===== src/rtl/cc_branch_unit.sv =====
// ---------------------------------------------------------------------------
// cc_branch_unit
//   Condition-code generation, a condition-code register, the branch-taken
//   decision, and retired/mispredicted branch counters.
//
// Ports
//   clk              in   rising-edge clock for all state
//   clr              in   asynchronous active-high reset
//   value_in         in   result value whose sign/zero status sets the codes
//   ld_cc            in   load enable for the condition-code register
//   nzp_in           in   branch condition mask (bit2 n, bit1 z, bit0 p)
//   br_valid         in   a branch is retiring this cycle
//   predict_in       in   predicted direction of the retiring branch (1 = taken)
//   gencc_out        out  combinational one-hot nzp code of value_in
//   cc_out           out  registered condition code
//   branch_enable    out  combinational branch-taken decision
//   mispredict       out  br_valid and decision differs from prediction
//   branch_count     out  retired-branch counter (wraps)
//   mispredict_count out  mispredicted-branch counter (wraps)
// ---------------------------------------------------------------------------
module cc_branch_unit #(
  parameter int DATA_WIDTH = 16
) (
  input  logic                  clk,
  input  logic                  clr,
  input  logic [DATA_WIDTH-1:0] value_in,
  input  logic                  ld_cc,
  input  logic [2:0]            nzp_in,
  input  logic                  br_valid,
  input  logic                  predict_in,
  output logic [2:0]            gencc_out,
  output logic [2:0]            cc_out,
  output logic                  branch_enable,
  output logic                  mispredict,
  output logic [31:0]           branch_count,
  output logic [31:0]           mispredict_count
);

  logic [2:0]  cc_q, cc_d;
  logic [31:0] branch_count_q, branch_count_d;
  logic [31:0] mispredict_count_q, mispredict_count_d;

  // Sign bit is tested first, so the result is always exactly one-hot.
  always_comb begin
    gencc_out = 3'b001;
    if (value_in[DATA_WIDTH-1]) begin
      gencc_out = 3'b100;
    end else if (value_in == '0) begin
      gencc_out = 3'b010;
    end
  end

  // The decision is taken from the registered code, so a branch retiring on
  // the same edge as a cc load sees the value from before that load.
  always_comb begin
    branch_enable = |(cc_q & nzp_in);
    mispredict    = br_valid & (branch_enable != predict_in);
  end

  always_comb begin
    cc_d               = cc_q;
    branch_count_d     = branch_count_q;
    mispredict_count_d = mispredict_count_q;
    if (ld_cc) begin
      cc_d = gencc_out;
    end
    if (br_valid) begin
      branch_count_d = branch_count_q + 32'd1;
      if (mispredict) begin
        mispredict_count_d = mispredict_count_q + 32'd1;
      end
    end
  end

  always_ff @(posedge clk or posedge clr) begin
    if (clr) begin
      cc_q               <= 3'b000;
      branch_count_q     <= 32'd0;
      mispredict_count_q <= 32'd0;
    end else begin
      cc_q               <= cc_d;
      branch_count_q     <= branch_count_d;
      mispredict_count_q <= mispredict_count_d;
    end
  end

  assign cc_out           = cc_q;
  assign branch_count     = branch_count_q;
  assign mispredict_count = mispredict_count_q;

endmodule


===== config.mk =====
export PLATFORM = asap7
export DESIGN_NAME = cc_branch_unit
export DESIGN_NICKNAME = d
export VERILOG_FILES = /design/src/rtl/cc_branch_unit.sv
export SDC_FILE = /design/constraint.sdc
export NUM_CORES = 1
export LEC_CHECK = 0
export ABC_AREA = 0
export BUFFER_PORTS_ARGS = -buffer_cell BUFx2_ASAP7_75t_R
export CAP_MARGIN = 20
export CORE_MARGIN = 1
export CORE_UTILIZATION = 30
export CORNER = BC
export CTS_BUF_LIST = BUFx8_ASAP7_75t_R
export CTS_CLUSTER_SIZE = 8
export DETAILED_ROUTE_END_ITERATION = 10
export PLACE_DENSITY_LB_ADDON = 0.2
export SLEW_MARGIN = 20
export SYNTH_ARGS = -nofsm -noshare
export SYNTH_HDL_FRONTEND = slang
export SYNTH_SLANG_ARGS = --single-unit

===== constraint.sdc =====
# times in ps, capacitances in fF
create_clock -name clk -period 276 [get_ports clk]
set_input_delay 55.2 -clock clk [delete_from_list [all_inputs] [get_ports clk]]
set_output_delay 55.2 -clock clk [all_outputs]
set_load 1 [all_outputs]

==> results of run 1 <==
layout make-up:
cell class / instances / area (um^2)
clock buffers: 11 / 1.925
clock inverters: 5 / 0.2479
fillers: 863 / 103.1
inverters: 70 / 3.120
multi-input cells: 188 / 22.44
flip-flops and latches: 67 / 25.40
well taps: 96 / 2.799
tie cells: 67 / 2.931
repair buffers: 99 / 7.392
cells in the final DEF, fill, tap and decap left out:
cell type and n:
OR2x2 8, DFFASRHQNx1 67, OR3x2 1, BUFx8 11
INVx1 69, NAND2x1 2, XNOR2x1 9, BUFx6f 2
TIEHIx1 67, NOR2x1 8, OR4x1 40, AO222x2 1
BUFx2 95, OA21x2 1, OR5x1 24, XNOR2x2 51
AND2x2 5, INVx2 6, BUFx3 2, OR3x1 32
AO21x1 3, OAI21x1 3
cell families (layout without fill, tap and decap cells):
group / after synthesis / count (layout) / synth area share [%]
AOI/OAI and AO/OA: 8 / 8 / 1.721
and+or+nand+nor: 120 / 120 / 22.82
xor gates and xnor gates: 60 / 60 / 18.87
other: 1 / 67 / 0.08463
buffers and inverters: 78 / 185 / 7.362
DFF: 67 / 67 / 49.14
how the worst max path moves through the flow:
stage	from	endpoint	slack (ps)
finish	cc_out[0]	mispredict	16
global route	cc_out[0]	mispredict	7
CTS	cc_out[0]	mispredict	15
detailed placement	nzp_in[2]	mispredict_count[3]	41
global placement	nzp_in[2]	mispredict_count[3]	43
floorplan	mispredict_count[7]	mispredict_count[14]	58
registers in the layout (all words and copies together), names as in the netlist:
signal / flops
branch_count: 32
cc_out: 3
mispredict_count: 32
per-layer routing:
metal | part of all wire [%] | routed length, um | track usage (%)
M7 | 0 | 0 | 0
M6 | 0 | 0 | 0
M5 | 3.8 | 43 | 2.435
M4 | 10 | 116 | 3.170
M3 | 45 | 513 | 11.16
M2 | 40 | 454 | 13.73
report_power, final:
part	switching, mW	internal, mW
logic	0.142	0.181
registers	0.0760	0.383
clock network	0.133	0.184
total	0.351	0.747
metrics by stage:
stage	std cells	instance area, um^2	util, %
2_1_floorplan	400	54.57	-
3_3_place_gp	587	64.08	37.84
3_5_place_dp	587	64.08	37.84
4_1_cts	603	66.25	39.12
5_1_grt	603	66.25	39.12
6_report	603	66.25	39.12
worst reg2reg max path, stage by stage, from the launching register on:
cell	delay [ps]
DFFASRHQNx1	55
OR4x1	40
OR5x1	35
BUFx3	26
OR5x1	40
XNOR2x2	22
==> flow_metrics.py, run 1 <==
metrics = {
    "clocking": {
        "numCtsBuffers": 9,
        "ctsHoldBuffers": 0,
        "cts_root_buf": "BUFx8",
        "clockBufferDepth": 2,
        "post_cts_resized": 0,
        "clkLatencyLatePin_ps": 41,
        "clock-sinks": 67,
        "cts_max_level": 3,
        "post-cts-setup-buffers": 0,
        "clk_pin_slew_ps": 11,
        "cts_tree": "built",
    },
    "critical_path": {
        "r2r_cells": 5,
        "critPathTopFamily": "flip-flops",
        "arrival_ps": 205,
        "cp-end-kind": "output pin",
        "reg2reg_slack_ps": 44,
        "critPathMaxFanout": 18,
        "worstPathRequired_ps": 221,
        "cp.depth": 5,
        "crit_buf_inv": 2,
        "critPathLaunchType": "register",
        "critical_path.max_stage_delay_ps": 47,
        "path_cells": "INVx2, AO222x2, XNOR2x2, NOR2x1, BUFx2",
        "worstSetupPathType": "reg -> out",
        "slowest_stage": "DFFASRHQNx1",
        "r2r-start": "mispredict_count[0]",
        "timing.rr.end": "mispredict_count[19]",
    },
    "yosys": {
        "synth_top_cell_by_area": "DFFASRHQNx1",
        "synth.area.top_cells": "DFFASRHQNx1, XNOR2x2, OR4x1",
        "synth_top_area_share_pct": 49.14,
        "postSynthCellCount": 334,
        "ys_warn_count": 1,
        "async_reset_ff_share_pct": 100.0,
        "ys_seq_area_share_pct": 49.14,
        "synth_area_per_cell_um2": 0.1547,
        "yosys-top-cells-count": "DFFASRHQNx1, INVx1, XNOR2x2",
        "ys_seq_elements": 67,
        "synth_cell_types": 21,
        "synthFlopType": "DFFASRHQNx1",
        "syn_area_um2": 51.69,
    },
    "cells_and_area": {
        "area_growth_pct": 28.18,
        "num_antenna_cells": 0,
        "fin_nets": 526,
        "drive_gt1_share_pct": 36.09,
    },
    "drt": {
        "drcViolationCount": 0,
        "dr.pass1.iters": 2,
        "vias": 3726,
        "wl_per_cell_um": 1.871,
        "drtIter0Drc": 85,
        "avgViaCountPerCell": 6.179,
        "postRouteAntennaNets": 0,
        "wirelength_mm": 1.128,
    },
    "sta": {
        "max_freq_ghz": 3.841,
        "finalSetupTns_ps": 0,
        "slew_viol_final": 0,
        "setup_viol": 0,
        "fin_ws_ps": 15.68,
        "hold_violations": 0,
        "finalCritPeriodShare_pct": 94.32,
        "rsz0062_at_grt": "no",
        "skew_ps": 3.354,
        "slew_headroom_pct": 67.73,
        "finalCriticalPeriod_ps": 260.3,
        "worst_pin_slew_ps": 103.3,
        "holdWs_ps": 32.05,
    },
    "power": {
        "leakage_nw": 32.18,
        "total_power_mw": 1.098,
        "peakVddDrop_mv": 3.637,
        "powerDensity_nw_per_um2": 16570,
    },
    "grt": {
        "grt_pass1_wl_mm": 1.786,
        "first_global_vias": 3604,
        "track_usage_pct": 6.174,
        "overflow": 0,
        "grt_max_degree": 40,
    },
    "die": {
        "floorplan.initialDensity_pct": 30.52,
        "rows": 48,
        "die_area_um2": 228.8,
        "core-area_um2": 169.4,
        "die_x_um": 15.13,
        "ios": 96,
        "die_y_um": 15.13,
    },
    "flow_run": {
        "drv_cap": 0,
    },
    "placed_design": {
        "post-place-ws_ps": 40.68,
        "hpwl_um": 854,
        "gp_congestion": 0.5518,
        "portBuffers": 95,
    },
    "status": {
        "status": "finished clean",
    },
    "hold_path": {
        "holdCritPathClass": "in -> async",
    },
}
(Power assumes the default switching activity.)
==> run 2, diff against run 1 <==
Settings changed: ABC_AREA 0 to 1.
==> run 2 against run 1 <==
- cell area grew 24%
- final cell count grew 33%
- sequential cell count did not move
- clock-buffer cell count is 1 lower
- largest cell class is now multi-input gates
- highest routed layer unchanged
==> flow_metrics.py, run 2 <==
metrics = {
    "clocking": {
        "post-cts-setup-buffers": 0,
        "numCtsBuffers": 9,
        "clockBufferDepth": 2,
        "post_cts_resized": 0,
        "cts_max_level": 3,
        "cts_root_buf": "BUFx8",
        "clock-sinks": 67,
        "ctsHoldBuffers": 0,
        "clk_pin_slew_ps": 12,
        "clkLatencyLatePin_ps": 42,
        "cts_tree": "built",
    },
    "sta": {
        "hold_violations": 0,
        "slew_headroom_pct": 63.01,
        "skew_ps": 3.262,
        "finalCriticalPeriod_ps": 221.1,
        "worst_pin_slew_ps": 118.4,
        "setup_viol": 0,
        "finalSetupTns_ps": 0,
        "slew_viol_final": 0,
        "max_freq_ghz": 4.522,
        "finalCritPeriodShare_pct": 80.12,
        "rsz0062_at_grt": "no",
    },
    "yosys": {
        "async_reset_ff_share_pct": 100.0,
        "ys_warn_count": 1,
        "synth.area.top_cells": "DFFASRHQNx1, NOR2x1, NAND2x1",
        "ys_seq_area_share_pct": 37.75,
        "post-synth-top-count-cell": "NOR2x1",
        "synthFlopType": "DFFASRHQNx1",
        "ys_seq_elements": 67,
        "yosys-top-cells-count": "NOR2x1, NAND2x1, INVx1",
        "synth_top_cell_by_area": "DFFASRHQNx1",
        "synth_top_area_share_pct": 37.75,
        "syn_area_um2": 67.29,
        "synth_area_per_cell_um2": 0.1296,
        "synth_cell_types": 26,
        "postSynthCellCount": 519,
    },
    "cells_and_area": {
        "fill_cells": 1152,
        "multi_input_area_um2": 36.60,
        "seqCellArea_um2": 25.40,
        "drive_gt1_share_pct": 25.58,
        "fin_nets": 711,
        "num_antenna_cells": 0,
        "layout_commonest_cell": "NOR2x1",
        "area_growth_pct": 21.95,
        "layout_common_cells": "NOR2x1, NAND2x1, INVx1",
    },
    "hold_path": {
        "holdCritPathClass": "in -> reg",
    },
    "power": {
        "leakage_nw": 46.00,
        "total_power_mw": 1.288,
        "peakVddDrop_mv": 3.199,
        "powerDensity_nw_per_um2": 15690,
    },
    "die": {
        "floorplan.initialDensity_pct": 30.40,
        "die_y_um": 16.98,
        "rows": 55,
        "ios": 96,
        "die_x_um": 16.98,
        "core-area_um2": 221.3,
        "die_area_um2": 288.2,
    },
    "drt": {
        "wl_per_cell_um": 1.686,
        "postRouteAntennaNets": 0,
        "wirelength_mm": 1.352,
        "vias": 4355,
        "drcViolationCount": 0,
        "avgViaCountPerCell": 5.430,
        "drtIter0Drc": 61,
        "dr.pass1.iters": 3,
    },
    "grt": {
        "first_global_vias": 4386,
        "grt_pass1_wl_mm": 2.156,
        "track_usage_pct": 5.942,
        "overflow": 0,
        "grt_max_degree": 68,
    },
    "flow_run": {
        "drv_cap": 0,
    },
    "critical_path": {
        "path_cells": "NOR2x1, INVx2, NAND3x1, AOI21x1, BUFx2",
        "cp-end-kind": "output pin",
        "critPathTopFamily": "flip-flops",
        "crit_buf_inv": 2,
        "critical_path.max_stage_delay_ps": 50,
        "arrival_ps": 166,
        "slowest_stage": "DFFASRHQNx1",
        "critPathMaxFanout": 3,
        "critPathLaunchType": "register",
        "worstPathRequired_ps": 221,
        "worstSetupPathType": "reg -> out",
    },
    "placed_design": {
        "portBuffers": 95,
        "hpwl_mm": 1.094,
        "gp_congestion": 0.5723,
    },
    "status": {
        "status": "finished clean",
    },
}
-- run 2: changes by cell type after synthesis, sizes merged, moves of 24 or more --
cell and delta:
NAND2 +105, NOR2 +105, XNOR2 -59, XOR2 +54
OR4 -37, OR3 -33, INV +31, OR5 -24
-- run 2: layer usage --
layer / wire, um / GRT usage [%]
M2: 542 / 12.68
M3: 662 / 11.94
M4: 110 / 2.805
M5: 36 / 1.624
M6: 0 / 0
M7: 0 / 0
-- run 2: cell type report --
cell class                      instances  area share (%)
Tie cell                               67           3.571
Clock buffer                           10           2.132
Multi-Input combinational cell        344           44.60
Clock inverter                          6          0.5864
Inverter                              101           5.455
Timing Repair Buffer                   97           8.795
Sequential cell                        67           30.95
Tap cell                              110           3.909
-- run 2: report_power, final --
group / leakage, nW / internal (mW) / switching [mW]
sequential: 7.90 / 0.395 / 0.0857
clock: 1.86 / 0.175 / 0.155
combinational: 36.2 / 0.214 / 0.263
total: 46.0 / 0.784 / 0.503
-- run 2: final timing paths --
kind	startpoint	to	slack (ps)	cells after the start
min in group asynchronous	clr	cc_out[2]	34	3
setup / recovery	cc_out[2]	mispredict	55	5
hold reg to reg	mispredict_count[31]	mispredict_count[31]	42	1
max in group asynchronous	clr	branch_count[24]	205	3
setup reg to reg	mispredict_count[4]	mispredict_count[27]	66	7
hold / removal	ld_cc	cc_out[1]	26	2
-- run 2: kinds of logic (layout without fill, tap and decap cells) --
family | Yosys count | in the layout | synth area share, %
AND/OR/NAND/NOR | 263 | 263 | 36.53
buffers and inverters | 107 | 214 | 7.801
flip-flops | 67 | 67 | 37.75
other | 1 | 67 | 0.06501
AO/OA/AOI/OAI | 26 | 26 | 4.442
XOR/XNOR | 55 | 55 | 13.41
-- run 2: per-stage QoR --
stage	hold WS, ps	setup slack [ps]	util (%)	instances	instance area (um^2)
final	25.76	54.87	37.08	802	82.06
after floorplan	40.11	84.76	-	585	70.17
after global placement	42.08	53.12	36.07	786	79.83
after CTS	23.91	49.99	37.08	802	82.06
after detailed placement	42.23	50.97	36.07	786	79.83
after global routing	24.63	44.77	37.08	802	82.06
==> run 3, diff against run 2 <==
Settings changed: ABC_AREA 1 to 0.
Clock period 276 ps to 221 ps, I/O delays scaled along.
==> run 3 against run 2 <==
- global-route usage rose by 0.40 points
- largest power group unchanged
- critical endpoint unchanged
- largest cell class is now registers
- sequential share of layout area grew 5.5 points
- sequential cell count is the same
- critical path type unchanged
- via count down 12%
==> flow_metrics.py, run 3 (same netlist as run 1, synthesis figures left out) <==
metrics = {
    "power": {
        "p_sw_share_pct": 31.47,
        "internal_power_mw": 1.002,
        "powerDensity_nw_per_um2": 20960,
        "pwr-share-seq_pct": 36.9,
        "leakage_nw": 35.80,
        "peakVddDrop_mv": 4.744,
        "total_power_mw": 1.462,
        "p_clk_share_pct": 27.4,
        "pwr-share-comb_pct": 35.7,
        "power_switching_mw": 0.4601,
    },
    "grt": {
        "overflow": 0,
        "grt_max_degree": 29,
        "grt_pass1_wl_mm": 1.825,
        "track_usage_pct": 6.345,
        "first_global_vias": 3688,
    },
    "sta": {
        "rsz0062_at_grt": "yes",
        "slew_viol_final": 0,
        "holdWs_ps": 19.34,
        "finalCriticalPeriod_ps": 219.5,
        "skew_ps": 2.647,
        "finalCritPeriodShare_pct": 99.34,
        "hold_violations": 0,
        "slew_headroom_pct": 75.21,
        "setup_viol": 0,
        "max_freq_ghz": 4.555,
        "worst_pin_slew_ps": 79.32,
        "finalSetupTns_ps": 0,
    },
    "critical_path": {
        "critical_path.max_stage_delay_ps": 46,
        "path_cells": "INVx2, AO222x2, XNOR2x2, NOR2x1, BUFx3",
        "arrival_ps": 175,
        "critPathTopFamily": "flip-flops",
        "critPathLaunchType": "register",
        "timing.rr.end": "branch_count[27]",
        "r2r-start": "branch_count[3]",
        "worstSetupPathType": "reg -> out",
        "reg2reg_slack_ps": 4,
        "critPathMaxFanout": 2,
        "cp-end-kind": "output pin",
        "worstPathRequired_ps": 177,
        "crit_buf_inv": 2,
        "slowest_stage": "DFFASRHQNx1",
        "r2r_cells": 5,
    },
    "placed_design": {
        "hpwl_um": 898.1,
        "gp_congestion": 0.5499,
        "portBuffers": 95,
    },
    "clocking": {
        "numCtsBuffers": 9,
        "clkLatencyLatePin_ps": 40,
        "clockBufferDepth": 2,
        "cts_tree": "built",
        "cts_max_level": 3,
        "cts_root_buf": "BUFx8",
        "clock-sinks": 67,
        "ctsHoldBuffers": 0,
        "clk_pin_slew_ps": 12,
    },
    "die": {
        "die_x_um": 15.13,
        "ios": 96,
        "die_area_um2": 228.8,
        "core-area_um2": 169.4,
        "floorplan.initialDensity_pct": 30.52,
        "rows": 48,
        "die_y_um": 15.13,
    },
    "drt": {
        "drcViolationCount": 0,
        "wl_per_cell_um": 1.791,
        "vias": 3848,
        "drtIter0Drc": 74,
        "postRouteAntennaNets": 0,
        "wirelength_mm": 1.150,
        "avgViaCountPerCell": 5.994,
        "dr.pass1.iters": 3,
    },
    "cells_and_area": {
        "layout_common_cells": "BUFx2, INVx1, DFFASRHQNx1, TIEHIx1, XNOR2x2",
        "drive_gt1_share_pct": 40.48,
        "fin_nets": 565,
        "area_growth_pct": 34.95,
        "layout_commonest_cell": "BUFx2",
        "num_antenna_cells": 0,
        "post-route-util_pct": 41.18,
    },
    "flow_run": {
        "drv_cap": 0,
    },
    "status": {
        "status": "finished clean",
    },
    "hold_path": {
        "holdCritPathClass": "in -> async",
    },
}
-- run 3: worst max path at each step --
stage	startpoint	endpoint	depth (start not counted)
2_1_floorplan	mispredict_count[7]	mispredict_count[14]	6
3_3_place_gp	br_valid	branch_count[27]	6
3_5_place_dp	br_valid	branch_count[27]	6
4_1_cts	cc_out[0]	mispredict	5
5_1_grt	cc_out[0]	mispredict	5
6_report	cc_out[0]	mispredict	5
-- run 3: per-layer routing --
metal	vias up	wire length [um]	GRT usage, %
M7	-	0	0
M6	0	0	0
M5	0	37	2.200
M4	53	110	2.928
M3	232	535	11.62
M2	2107	467	14.49
M1	1456	-	-
-- run 3: power groups by stage --
stage	sequential (mW)	combinational, mW	clock [mW]
after floorplan	0.566	0.285	0
after global placement	0.546	0.513	0
after detailed placement	0.547	0.514	0
after CTS	0.540	0.520	0.406
after global routing	0.545	0.549	0.422
final	0.539	0.523	0.400
-- run 3: final cells by class --
| class | instances | area (um^2) |
|---|---|---|
| well taps | 96 | 2.799 |
| clock inverters | 5 | 0.2624 |
| flip-flops and latches | 67 | 25.40 |
| inverters | 70 | 3.120 |
| multi-input cells | 188 | 22.44 |
| repair buffers | 138 | 10.88 |
| fillers | 872 | 99.61 |
| tie cells | 67 | 2.931 |
| clock buffers | 11 | 1.925 |
-- run 3: repair_timing --
item	CTS	global route
endpoints found under the setup margin	1	3
pin swaps	2	4
setup buffers	2	5
gates resized for setup	1	0
-- run 3: worst register-to-register path, stage by stage, from the launching register on --
cell	delay (ps)
DFFASRHQNx1	47
OR4x1	37
OR3x1	28
OR5x1	40
OR4x1	29
XNOR2x2	21
-- run 3: through the flow --
stage	setup WS, ps	instances	cell area, um^2
final	1.456	642	69.75
after floorplan	2.831	400	54.57
after global routing	-5.671	642	69.75
after detailed placement	5.484	619	66.94
after global placement	8.254	619	66.94
after CTS	-3.151	637	69.31
